===== src/rtl/pairwise_mult_pipe.sv =====
// Unsigned WIDTH x WIDTH multiplier built from even/odd bit-split partial products.
// Three-stage pipeline with a global advance, valid/ready handshakes and a tag sideband.

module pairwise_pp #(
    parameter int WIDTH = 8
) (
    input  logic [WIDTH-1:0]   x,
    input  logic [WIDTH-1:0]   y,
    output logic [2*WIDTH-1:0] pp
);
    assign pp = {{WIDTH{1'b0}}, x} * {{WIDTH{1'b0}}, y};
endmodule

module pairwise_mult_pipe #(
    parameter int WIDTH = 8,
    parameter int TAG_W = 4
) (
    input  logic               clk,
    input  logic               rst_n,
    input  logic               in_valid,
    output logic               in_ready,
    input  logic [WIDTH-1:0]   a,
    input  logic [WIDTH-1:0]   b,
    input  logic [TAG_W-1:0]   in_tag,
    output logic               out_valid,
    input  logic               out_ready,
    output logic [2*WIDTH-1:0] p,
    output logic [TAG_W-1:0]   out_tag,
    output logic [1:0]         occupancy
);
    localparam int PW     = 2 * WIDTH;
    localparam int STAGES = 3;

    logic [WIDTH-1:0] even_mask;
    logic [WIDTH-1:0] ae, ao, be, bo;

    for (genvar i = 0; i < WIDTH; i++) begin : g_mask
        assign even_mask[i] = (i % 2 == 0);
    end

    assign ae = a & even_mask;
    assign ao = a & ~even_mask;
    assign be = b & even_mask;
    assign bo = b & ~even_mask;

    // Partial-product lanes: 0 = ee, 1 = eo, 2 = oe, 3 = oo.
    logic [3:0][WIDTH-1:0] opx, opy;
    logic [3:0][PW-1:0]    pp_d, pp_q;

    assign opx = {ao, ao, ae, ae};
    assign opy = {bo, be, bo, be};

    for (genvar g = 0; g < 4; g++) begin : g_pp
        pairwise_pp #(.WIDTH(WIDTH)) u_pp (
            .x  (opx[g]),
            .y  (opy[g]),
            .pp (pp_d[g])
        );
    end

    logic [STAGES:1] vld_pipe;
    logic [PW-1:0]   s_e, s_o, p_q;
    logic [TAG_W-1:0] t1, t2, t3;
    logic            adv;

    // Whole pipe moves together; a stalled output freezes bubbles too.
    assign adv = !vld_pipe[STAGES] | out_ready;

    always_ff @(posedge clk) begin
        if (!rst_n) begin
            vld_pipe <= '0;
            pp_q     <= '0;
            s_e      <= '0;
            s_o      <= '0;
            p_q      <= '0;
            t1       <= '0;
            t2       <= '0;
            t3       <= '0;
        end else if (adv) begin
            vld_pipe <= {vld_pipe[STAGES-1:1], in_valid};
            pp_q     <= pp_d;
            t1       <= in_tag;
            s_e      <= pp_q[0] + pp_q[1];
            s_o      <= pp_q[2] + pp_q[3];
            t2       <= t1;
            p_q      <= s_e + s_o;
            t3       <= t2;
        end
    end

    assign in_ready  = adv;
    assign out_valid = vld_pipe[STAGES];
    assign p         = p_q;
    assign out_tag   = t3;
    assign occupancy = {1'b0, vld_pipe[1]} + {1'b0, vld_pipe[2]} + {1'b0, vld_pipe[3]};
endmodule

===== config.mk =====
export PLATFORM = ihp-sg13g2
export DESIGN_NAME = pairwise_mult_pipe
export DESIGN_NICKNAME = d
export VERILOG_FILES = /design/src/rtl/pairwise_mult_pipe.sv
export SDC_FILE = /design/constraint.sdc
export NUM_CORES = 1
export LEC_CHECK = 0
export BUFFER_PORTS_ARGS = -buffer_cell sg13g2_buf_4
export CAP_MARGIN = 20
export CORE_MARGIN = 20
export CORE_UTILIZATION = 35
export CTS_CLUSTER_SIZE = 6
export DETAILED_ROUTE_END_ITERATION = 8
export SLEW_MARGIN = 10
export SYNTH_ARGS = -nofsm -noshare
export SYNTH_HDL_FRONTEND = slang
export SYNTH_SLANG_ARGS = --single-unit
export TNS_END_PERCENT = 20

===== constraint.sdc =====
create_clock -name clk -period 3.99 [get_ports clk]
set_input_delay 0.798 -clock clk [delete_from_list [all_inputs] [get_ports clk]]
set_output_delay 0.798 -clock clk [all_outputs]
set_load 0.1 [all_outputs]

# Word-level counts from Yosys, hierarchy flattened
# Cells that the tools add are included.
[word_totals]
register_bits = 123
latch_bits = 0
ram_bits = 0
mem_bits_ro = 0
output_inout_bits = 24
word_cells = 22
memories = 0
[classes]
n_addsub = 5
mul = 4
div_mod_pow = 0
magnitude_cmp = 0
n_eq_ne = 0
shifts = 0
n_mux = 0
n_bitwise = 1
n_reduce_logical = 1
[ops]
columns = ["cell", "n"]
rows = [
  ["multiplier 7 x 7 -> 14 bit", 4],
  ["adder 16 bit", 3],
  ["adder 1 x 1 -> 2 bit", 1],
  ["adder 2 x 1 -> 2 bit", 1],
  ["zero test 1 bit", 1],
  ["bitwise OR 1 bit", 1],
]

# Depth between registers and ports, before layout
# Gate-level depths: netlist of run 1.
[depth]
ltp_word = 2
mapped_depth = 11
mapped_depth_nobuf = 9

# Modules after synthesis
# From an unflattened synthesis of run 1, not the netlist that was laid out.
[unflattened]
hier_cells = 2931
area_unflattened_um2 = 34530.0
[by_module_without_submodules]
columns = ["mod", "n_inst", "cells_each", "area_per_inst_um2"]
rows = [
  ["pairwise_pp", 4, 498, 5222.9],
  ["pairwise_mult_pipe", 1, 939, 13638.6],
]

# Worst setup path after synthesis of run 1
# Ideal clock, no wire load.
[synth_path]
kind = "input to output"
startpoint = "input port out_ready"
endpoint = "output port in_ready"
t_arrival_ns = 1.588
required_ns = 3.192
setup_slack_ns = 1.604
cell_stages = 5
cell_sequence = "nor2b_1 > buf_1 > inv_1 > buf_1 > buf_1"
[synth_via]
elab_chain_cells = 1
[synth_lines]
columns = ["element", "line_no", "source"]
rows = [
  ["from (decl)", "26", "input logic out_ready,"],
  ["bitwise OR 1 bit", "67", "assign adv = !vld_pipe[STAGES] | out_ready;"],
  ["to (decl)", "21", "output logic in_ready,"],
]
# No other way between the ends.

# Final worst setup path of run 1
[layout_path]
startpoint = "input port out_ready"
endpoint = "register s_e[5]"
[layout_via]
elab_chain_cells = 1
[layout_lines]
columns = ["element", "line_no", "source"]
rows = [
  ["bitwise OR 1 bit", "67", ""],
  ["to (signal assigned)", "83", "s_e <= pp_q[0] + pp_q[1];"],
  ["to (decl)", "62", "logic [PW-1:0] s_e, s_o, p_q;"],
]
# No other way between the ends.
# A chain may end at the register's enable or synchronous reset.

==> results of run 1 <==
## power groups by stage
stage	sequential, mW	clock, mW	combinational (mW)
finish	1.61	0.913	0.339
global route	1.62	0.973	0.375
CTS	1.61	0.936	0.341
detailed placement	1.63	0	0.339
global placement	1.63	0	0.336
floorplan	1.65	0	0.224
## routing by layer
layer	up-vias	global-route usage, %	share of wire [%]
Metal1	3306	-	-
Metal2	2657	13.9	51
Metal3	77	10.2	48
Metal4	0	0	1.6
Metal5	-	0	0
## final cells by class
class / instances / area share, %
Tie cell: 109 / 5.36
Timing Repair Buffer: 110 / 7.72
Sequential cell: 109 / 36.2
Clock buffer: 17 / 5.08
Inverter: 22 / 0.812
Clock inverter: 3 / 0.111
Multi-Input combinational cell: 704 / 44.7
## flip-flops by register name, summed over array words and instances (netlist names)
register	count
pp_q	48
t1	4
s_e	15
s_o	15
t2	4
out_tag	4
p	16
vld_pipe	3
## through the flow
stage	hold slack [ns]	util, %	instances	total power [mW]
after CTS	0.294	42.0	1074	2.89
after global placement	0.281	39.8	1054	1.96
final	0.290	42.0	1074	2.87
after floorplan	0.273	-	1022	1.88
after global routing	0.307	42.0	1074	2.97
after detailed placement	0.285	39.8	1054	1.97
## cells in the final DEF (no fill, tap or decap), drive strengths merged
master  synthesis  final
xnor2          65     65
tiehi           1    109
and3            4      4
or3             6      6
nor2          134    134
a22oi          25     25
buf            78    127
nor3           35     35
nand2         172    172
nand2b          1      1
mux2            2      2
a221oi          8      8
nand3          30     30
a21oi          77     77
inv            22     25
dfrbpq        109    109
nand3b          1      1
and2           18     18
nor2b           5      5
nand4           6      6
or4             2      2
xor2           32     32
nor4            9      9
o21ai          49     49
or2            14     14
a21o            9      9
## cells by family (layout without fill, tap and decap cells)
family	after synthesis	after routing	synth area share (%)
simple gates	437	437	27.6
mux	2	2	0.287
flops	109	109	42.2
xor+xnor	97	97	11.1
buf+inv	100	152	5.59
other cells	1	109	0.0574
compound gates	168	168	13.1
## worst paths after layout
kind,depth (start not counted),slack (ns),end
max,11,2.03,s_e[5]
min,2,0.29,p[13]
max reg2reg,10,2.30,s_e[5]
min reg2reg,2,0.29,p[13]
## critical path: stages
cell	delay, ns
buf_4	0.05
nor2b_1	0.08
buf_1	0.17
buf_1	0.19
buf_1	0.16
buf_1	0.17
buf_1	0.18
buf_1	0.18
nor2_1	0.07
a21oi_1	0.07
nor2_1	0.04
## Yosys cell counts, drive strengths merged
cell type / n / area (µm²)
a21oi: 77 / 709
nand3: 30 / 272
nand4: 6 / 65.3
nor2: 134 / 973
or2: 14 / 127
and2: 18 / 163
nand2: 172 / 1250
a22oi: 25 / 271
dfrbpq: 109 / 5340
a21o: 9 / 114
nor3: 35 / 325
buf: 78 / 588
o21ai: 49 / 445
nor4: 9 / 98.0
nor2b: 5 / 45.4
a221oi: 8 / 116
xor2: 32 / 464
or3: 6 / 76.2
mux2: 2 / 36.3
and3: 4 / 50.8
xnor2: 65 / 943
tiehi: 1 / 7.26
or4: 2 / 29.0
inv: 22 / 120
nand3b: 1 / 12.7
nand2b: 1 / 9.07
==> impl_metrics.env, run 1 <==
export IMPL_status="finished, violations left"
export IMPL_violations="fanout limit"
export IMPL_p_leak_nw=1330
export IMPL_holdBufCountCts=0
export IMPL_clock_tree_root_cell="buf_8"
export IMPL_dieArea_um2=53000
export IMPL_die_w_um=230
export IMPL_core_area_um2=35100
export IMPL_clock_sinks=109
export IMPL_setup_tns_ns=0
export IMPL_swShare_pct=19.9
export IMPL_placed_cell_area_um2=14000
export IMPL_wl_per_cell_um=21.4
export IMPL_gr_total_overflow=0
export IMPL_clkPwrFrac_pct=31.8
export IMPL_drv_fanout=1
export IMPL_cp_data_arrival_time_ns=2.14
export IMPL_antenna_found_initial=0
export IMPL_pwr_share_seq_pct=56.3
export IMPL_path_max_fanout=8
export IMPL_cap_violations=0
export IMPL_tapCellCount=0
export IMPL_hold_path_class="reg -> reg"
export IMPL_cts_clk_slew_worst_paths_ns=0.03
export IMPL_dr_first_iter_drc_count=206
export IMPL_area_delta_synth_final_pct=16.6
export IMPL_clock_path_buffers=2
export IMPL_place_congestion=0.499
export IMPL_crit_start="out_ready"
export IMPL_startpoint_type="primary input"
export IMPL_num_fill_cells=2205
export IMPL_wl_metal3_um=11000
export IMPL_grt_pass1_vias=6129
export IMPL_register_area_um2=5340
export IMPL_finalSetupViolCount=0
export IMPL_final_hold_viol_count=0
export IMPL_p_int_mw=2.30
export IMPL_num_vias=6040
export IMPL_synth_avg_cell_area_um2=13.8
export IMPL_wirelength_um=23000
export IMPL_drt_pass1_iter_count=4
export IMPL_yosysSeqAreaShare_pct=42.2
export IMPL_wl_metal2_um=11600
export IMPL_path_class="in -> reg"
export IMPL_comb_power_share_pct=11.8
export IMPL_wl_metal4_um=363
export IMPL_syn_area_um2=12600
export IMPL_drv_slew=0
export IMPL_slew_headroom_pct=84.0
export IMPL_grt_use_total_pct=5.92
export IMPL_ys_types=30
export IMPL_grt_pass1_wl_um=37100
export IMPL_tightest_slew_ns=0.402
export IMPL_p_sw_mw=0.569
export IMPL_cts_setup_buffers=0
export IMPL_drc=0
export IMPL_multi_input_area_um2=6600
export IMPL_dp_hpwl_um=18300
export IMPL_cts_tree="built"
export IMPL_cp_data_required_time_ns=4.18
export IMPL_finalClockSkew_ns=0.00378
export IMPL_rows=49
export IMPL_place_ws_ns=1.69
export IMPL_period_needed_ns=1.96
export IMPL_routed_via_density=5.62
export IMPL_ys_warn_count=1
export IMPL_hold_start="p[13]"
export IMPL_synth_cells=914
export IMPL_end_kind="flip-flop"
export IMPL_port_buffer_count=47
export IMPL_post_cts_resized=0
export IMPL_powerDensity_nw_per_um2=194
export IMPL_max_freq_mhz=510
export IMPL_ir_worst_vdd_mv=6.39
export IMPL_worstSkewPairLatency_ns=0.30
export IMPL_setup_ws_ns=2.03
export IMPL_finish_instance_area_um2=14800
export IMPL_ys_ff_latch=109
export IMPL_drive_gt1_share_pct=6.24
export IMPL_r2r_start="vld_pipe[3]"
export IMPL_cts_max_level=4
export IMPL_period_share_pct=49.1
export IMPL_rsz0062_at_grt="no"
export IMPL_io_pins=48
export IMPL_ant_nets=0
export IMPL_cts_buffers=17
export IMPL_antenna_cells=0
export IMPL_initial_utilization_pct=36.0
export IMPL_num_nets_final=1097
export IMPL_grt_max_degree=17
export IMPL_die_h_um=230
No activity file was read; power rests on OpenSTA's default activity.
==> run 2, diff against run 1 <==
==> constraint.sdc (replaced) <==
create_clock -name clk -period 1.6 [get_ports clk]
set_input_delay 0.32 -clock clk [delete_from_list [all_inputs] [get_ports clk]]
set_output_delay 0.32 -clock clk [all_outputs]
set_load 0.1 [all_outputs]
==> impl_metrics.env, run 2 (same netlist as run 1, synthesis figures left out) <==
export IMPL_status="finished, violations left"
export IMPL_violations="fanout limit"
export IMPL_path_class="reg -> reg"
export IMPL_area_delta_synth_final_pct=18.7
export IMPL_rsz0062_at_grt="yes"
export IMPL_cts_tree="built"
export IMPL_grt_pass1_wl_um=37600
export IMPL_initial_utilization_pct=36.0
export IMPL_routed_via_density=5.57
export IMPL_wl_metal4_um=183
export IMPL_cp_data_arrival_time_ns=1.73
export IMPL_wl_metal2_um=12100
export IMPL_tapCellCount=0
export IMPL_antenna_found_initial=0
export IMPL_drv_slew=0
export IMPL_clock_path_buffers=2
export IMPL_top_register="pp_q"
export IMPL_grt_use_total_pct=6.05
export IMPL_multi_input_area_um2=6610
export IMPL_drv_fanout=1
export IMPL_cts_clk_slew_worst_paths_ns=0.03
export IMPL_r2r_cells=10
export IMPL_end_kind="flip-flop"
export IMPL_grt_pass1_vias=6238
export IMPL_final_hold_viol_count=0
export IMPL_period_share_pct=96.8
export IMPL_path_max_fanout=4
export IMPL_period_needed_ns=1.55
export IMPL_num_nets_final=1127
export IMPL_num_fill_cells=2233
export IMPL_clock_tree_root_cell="buf_8"
export IMPL_finish_instance_area_um2=15000
export IMPL_clock_sinks=109
export IMPL_ant_nets=0
export IMPL_placed_cell_area_um2=14100
export IMPL_slowest_stage="dfrbpq_2"
export IMPL_cp_data_required_time_ns=1.78
export IMPL_gr_total_overflow=0
export IMPL_cap_violations=0
export IMPL_finalClockSkew_ns=0.00425
export IMPL_hold_slack_ns=0.192
export IMPL_drc=0
export IMPL_slowest_delay_ns=0.21
export IMPL_p_leak_nw=1320
export IMPL_core_area_um2=35100
export IMPL_startpoint_type="flip-flop"
export IMPL_die_w_um=230
export IMPL_drive_gt1_share_pct=7.88
export IMPL_port_buffer_count=47
export IMPL_drt_pass1_iter_count=4
export IMPL_ff2ff_setup_slack_ns=0.05
export IMPL_die_h_um=230
export IMPL_place_congestion=0.498
export IMPL_register_area_um2=5350
export IMPL_dp_hpwl_um=18600
export IMPL_wl_per_cell_um=21.4
export IMPL_dr_first_iter_drc_count=225
export IMPL_finalSetupViolCount=0
export IMPL_slew_headroom_pct=90.0
export IMPL_setup_tns_ns=0
export IMPL_num_vias=6149
export IMPL_wl_metal3_um=11300
export IMPL_max_freq_mhz=645
export IMPL_crit_top_cell="a221oi_1"
export IMPL_cts_max_level=4
export IMPL_layout_commonest_cell="nand2_1"
export IMPL_io_pins=48
export IMPL_place_inst=1072
export IMPL_dieArea_um2=53000
export IMPL_final_cells=1104
export IMPL_largest_register_ffs=48
export IMPL_worstSkewPairLatency_ns=0.30
export IMPL_powerDensity_nw_per_um2=478
export IMPL_r2r_start="pp_q[20]"
export IMPL_tightest_slew_ns=0.250
export IMPL_cp_endpoint="s_e[13]"
export IMPL_cts_buffers=17
export IMPL_crit_start="pp_q[20]"
export IMPL_path_cells="a22oi_1, buf_1, or3_1, a221oi_1, nor3_2, a21oi_2, o21ai_1, a221oi_1, xnor2_1, a21oi_1"
export IMPL_final_cell_mix="172 x nand2_1, 134 x nor2_1, 109 x tiehi, 102 x dfrbpq_1, 81 x buf_1"
export IMPL_ir_worst_vdd_mv=9.65
export IMPL_grt_max_degree=17
export IMPL_wirelength_um=23600
export IMPL_r2r_end="s_e[13]"
export IMPL_rows=49
export IMPL_hold_path_class="in -> reg"
export IMPL_post_route_util_pct=42.8
export IMPL_antenna_cells=0
[run 2: routing by layer]
| layer | global-route usage [%] | share of wire [%] |
|---|---|---|
| Metal5 | 0 | 0 |
| Metal2 | 13.7 | 51 |
| Metal3 | 10.8 | 48 |
| Metal4 | 0 | 0.77 |
[run 2: critical path, delay by kind of cell, from the launching register on]
family                 cells  cell delay (ns)
AND/OR/NAND/NOR            2             0.25
XOR/XNOR                   1             0.14
AO/OA/AOI/OAI              6             0.72
buffers and inverters      1             0.09
flip-flops                 1             0.21
[run 2: area by class of cell]
type	instances	share of cell area [%]
Clock inverter	3	0.109
Inverter	22	0.798
Multi-Input combinational cell	704	44.0
Tie cell	109	5.27
Timing Repair Buffer	140	9.18
Sequential cell	109	35.6
Clock buffer	17	4.99
[run 2: power by group]
part / internal [mW] / switching, mW
sequential: 3.91 / 0.112
clock: 1.50 / 0.781
combinational: 0.326 / 0.551
total: 5.74 / 1.44
[run 2: repair_timing]
| action | CTS | global route |
|---|---|---|
| gates resized for setup | 0 | 9 |
| endpoints found under the setup margin | 2 | 13 |
| setup buffers | 3 | 9 |
| hold buffers | 0 | 0 |
| pin swaps | 4 | 17 |
[run 2: worst min-delay path by stage]
stage | cells past startpoint | slack (ns) | startpoint | end
after floorplan | 2 | 0.27 | t1[0] | t1[0]
after global placement | 2 | 0.28 | p[13] | p[13]
after detailed placement | 2 | 0.29 | p[13] | p[13]
after CTS | 3 | 0.16 | in_valid | vld_pipe[1]
after global routing | 3 | 0.16 | in_valid | vld_pipe[1]
final | 3 | 0.19 | in_tag[1] | t1[1]
[run 2: metrics by stage]
stage	power (mW)	setup WS [ns]
finish	7.18	0.0506
detailed placement	4.92	0.00759
global route	7.44	-0.0405
global placement	4.91	0.0626
floorplan	4.69	0.0308
CTS	7.23	0.0106
==> run 3, diff against run 2 <==
--- a/config.mk
+++ b/config.mk
@@ -5,12 +5,14 @@
 export SDC_FILE = /design/constraint.sdc
 export NUM_CORES = 1
 export LEC_CHECK = 0
-export BUFFER_PORTS_ARGS = -buffer_cell sg13g2_buf_4
+export ABC_AREA = 1
+export ABC_CLOCK_PERIOD_IN_PS = 1600
 export CAP_MARGIN = 20
 export CORE_MARGIN = 20
 export CORE_UTILIZATION = 35
 export CTS_CLUSTER_SIZE = 6
 export DETAILED_ROUTE_END_ITERATION = 8
+export DONT_BUFFER_PORTS = 1
 export SLEW_MARGIN = 10
 export SYNTH_ARGS = -nofsm -noshare
 export SYNTH_HDL_FRONTEND = slang
==> impl_metrics.env, run 3 <==
export IMPL_status="finished, violations left"
export IMPL_violations="fanout limit"
export IMPL_io_pins=48
export IMPL_top_register="pp_q"
export IMPL_syn_area_um2=11500
export IMPL_clock_path_buffers=2
export IMPL_ff2ff_setup_slack_ns=0.02
export IMPL_hold_start="rst_n"
export IMPL_ant_nets=0
export IMPL_clock_sinks=109
export IMPL_drc=0
export IMPL_ys_ff_latch=109
export IMPL_wirelength_um=20600
export IMPL_ir_worst_vdd_mv=8.01
export IMPL_r2r_start="pp_q[53]"
export IMPL_initial_utilization_pct=35.8
export IMPL_grt_pass1_vias=5483
export IMPL_hold_slack_ns=0.105
export IMPL_min_to="vld_pipe[1]"
export IMPL_core_area_um2=32100
export IMPL_grt_use_total_pct=5.85
export IMPL_synth_top_cell_area_share_pct=46.6
export IMPL_grt_max_degree=76
export IMPL_setup_tns_ns=0
export IMPL_routed_via_density=5.35
export IMPL_tapCellCount=0
export IMPL_max_freq_mhz=632
export IMPL_antenna_found_initial=0
export IMPL_clkPwrFrac_pct=33.2
export IMPL_synth_ff_type="dfrbpq_1"
export IMPL_place_inst=942
export IMPL_end_kind="flip-flop"
export IMPL_die_h_um=221
export IMPL_wl_per_cell_um=20.8
export IMPL_dp_hpwl_um=15900
export IMPL_drive_gt1_share_pct=7.18
export IMPL_cp_depth=18
export IMPL_synthTopCellsByArea="dfrbpq_1 47%, nand2_1 10%, a21oi_1 8.4%"
export IMPL_area_delta_synth_final_pct=17.3
export IMPL_hold_path_class="in -> reg"
export IMPL_synth_common_cells="164 x nand2_1, 109 x dfrbpq_1, 106 x a21oi_1"
export IMPL_synth_most_common_cell="nand2_1"
export IMPL_slowest_delay_ns=0.19
export IMPL_gr_total_overflow=0
export IMPL_dr_first_iter_drc_count=185
export IMPL_slew_headroom_pct=81.9
export IMPL_grt_pass1_wl_um=32700
export IMPL_rsz0062_at_grt="yes"
export IMPL_tightest_slew_ns=0.453
export IMPL_drv_slew=0
export IMPL_num_fill_cells=2036
export IMPL_finalClockSkew_ns=0.0135
export IMPL_powerDensity_nw_per_um2=534
export IMPL_finalSetupViolCount=0
export IMPL_p_leak_nw=1220
export IMPL_post_route_util_pct=42.0
export IMPL_yosysSeqAreaShare_pct=46.6
export IMPL_path_max_fanout=2
export IMPL_cp_data_arrival_time_ns=1.76
export IMPL_dieArea_um2=48800
export IMPL_crit_top_cell="buf_1"
export IMPL_path_cells="xor2_1, inv_1, o21ai_1, nand2_1, nand2_2, nand2_2, nand2_2, nand2_2, nand3_1, buf_1, buf_1, buf_1, buf_1, buf_1, buf_1, nand2_1, xnor2_1, a21oi_1"
export IMPL_cts_max_level=4
export IMPL_worstSkewPairLatency_ns=0.31
export IMPL_place_congestion=0.510
export IMPL_period_needed_ns=1.58
export IMPL_final_hold_viol_count=0
export IMPL_critical_path_buf_inv_count=7
export IMPL_startpoint_type="flip-flop"
export IMPL_synth_top_area_cell="dfrbpq_1"
export IMPL_cts_tree="built"
export IMPL_num_nets_final=1000
export IMPL_synth_avg_cell_area_um2=14.0
export IMPL_drt_pass1_iter_count=4
export IMPL_pwr_share_seq_pct=58.2
export IMPL_clock_tree_root_cell="buf_8"
export IMPL_ys_types=24
export IMPL_port_buffer_count=0
export IMPL_cts_clk_slew_worst_paths_ns=0.03
export IMPL_cap_violations=0
export IMPL_comb_power_share_pct=8.6
export IMPL_largest_register_ffs=48
export IMPL_p_int_mw=5.77
export IMPL_layout_commonest_cell="nand2_1"
export IMPL_multi_input_area_um2=5370
export IMPL_cp_data_required_time_ns=1.78
export IMPL_p_sw_mw=1.41
export IMPL_ys_warn_count=1
export IMPL_hold_path_depth=2
export IMPL_die_w_um=221
export IMPL_drv_fanout=1
export IMPL_path_class="reg -> reg"
export IMPL_critical_path_top_delay_family="buffers and inverters"
export IMPL_finalPower_mw=7.19
export IMPL_r2r_cells=18
export IMPL_num_vias=5287
export IMPL_final_cells=989
export IMPL_antenna_cells=0
export IMPL_swShare_pct=19.7
export IMPL_r2r_end="s_o[10]"
export IMPL_cts_buffers=17
export IMPL_rows=47
export IMPL_period_share_pct=98.8
export IMPL_final_cell_mix="153 x nand2_1, 109 x tiehi, 105 x a21oi_1, 103 x dfrbpq_1, 98 x o21ai_1"
export IMPL_synth_cells=819
export IMPL_register_area_um2=5350
export IMPL_slowest_stage="dfrbpq_2"
==> run 3: cell count changes after synthesis, moves of 22 or more <==
cell	delta
xnor2_1	-31
buf_1	-22
a21oi_1	+31
nor3_1	-25
nor2_1	-89
inv_1	+63
o21ai_1	+49
==> run 3: stage by stage <==
stage	instance area, µm²	setup WS [ns]
6_report	13500	0.0189
5_1_grt	13500	-0.206
2_1_floorplan	12300	0.105
3_5_place_dp	12400	0.00249
3_3_place_gp	12400	0.0399
4_1_cts	13300	0.000638
==> run 3: cells by family (layout without fill, tap and decap cells) <==
kind of cell / count (synthesis) / in the layout / synth area share [%]
simple gates: 289 / 289 / 20.0
flops: 109 / 109 / 46.6
other cells: 1 / 109 / 0.0633
compound gates: 223 / 223 / 18.1
xor+xnor: 65 / 65 / 8.23
buf+inv: 132 / 194 / 7.01
==> run 3: repair_timing <==
| item | CTS | global route |
|---|---|---|
| setup buffers | 4 | 11 |
| pin swaps | 3 | 8 |
| resized for setup | 3 | 15 |
| endpoints found under the setup margin | 4 | 14 |
| hold buffers | 0 | 0 |
==> run 3: layer usage <==
metal   up-vias  wire [µm]  global-route usage (%)
Metal1     2945          -                       -
Metal2     2285      10400                    12.9
Metal3       55      10000                    10.7
Metal4        2        145                       0
Metal5        -          3                       0
==> run 3: power groups by stage <==
stage / combinational (mW) / sequential [mW] / clock, mW
2_1_floorplan: 0.507 / 4.19 / 0
3_3_place_gp: 0.591 / 4.22 / 0
3_5_place_dp: 0.599 / 4.22 / 0
4_1_cts: 0.604 / 4.19 / 2.44
5_1_grt: 0.702 / 4.21 / 2.55
6_report: 0.617 / 4.18 / 2.39
==> run 3: area by class of cell <==
cell class                      instances  share of cell area [%]
Tie cell                              109                    5.88
Inverter                               85                    3.44
Sequential cell                       109                    39.8
Timing Repair Buffer                   77                    4.69
Multi-Input combinational cell        577                    39.9
Clock inverter                          3                   0.121
Clock buffer                           29                    6.22
==> run 3: worst max-delay path by stage <==
stage,from,end,slack (ns)
2_1_floorplan,vld_pipe[3],occupancy[0],0.10
3_3_place_gp,s_e[1],p[15],0.04
3_5_place_dp,s_e[1],p[15],0.002
4_1_cts,s_e[1],p[15],0.0006
5_1_grt,s_e[1],p[15],-0.21
6_report,pp_q[53],s_o[10],0.02
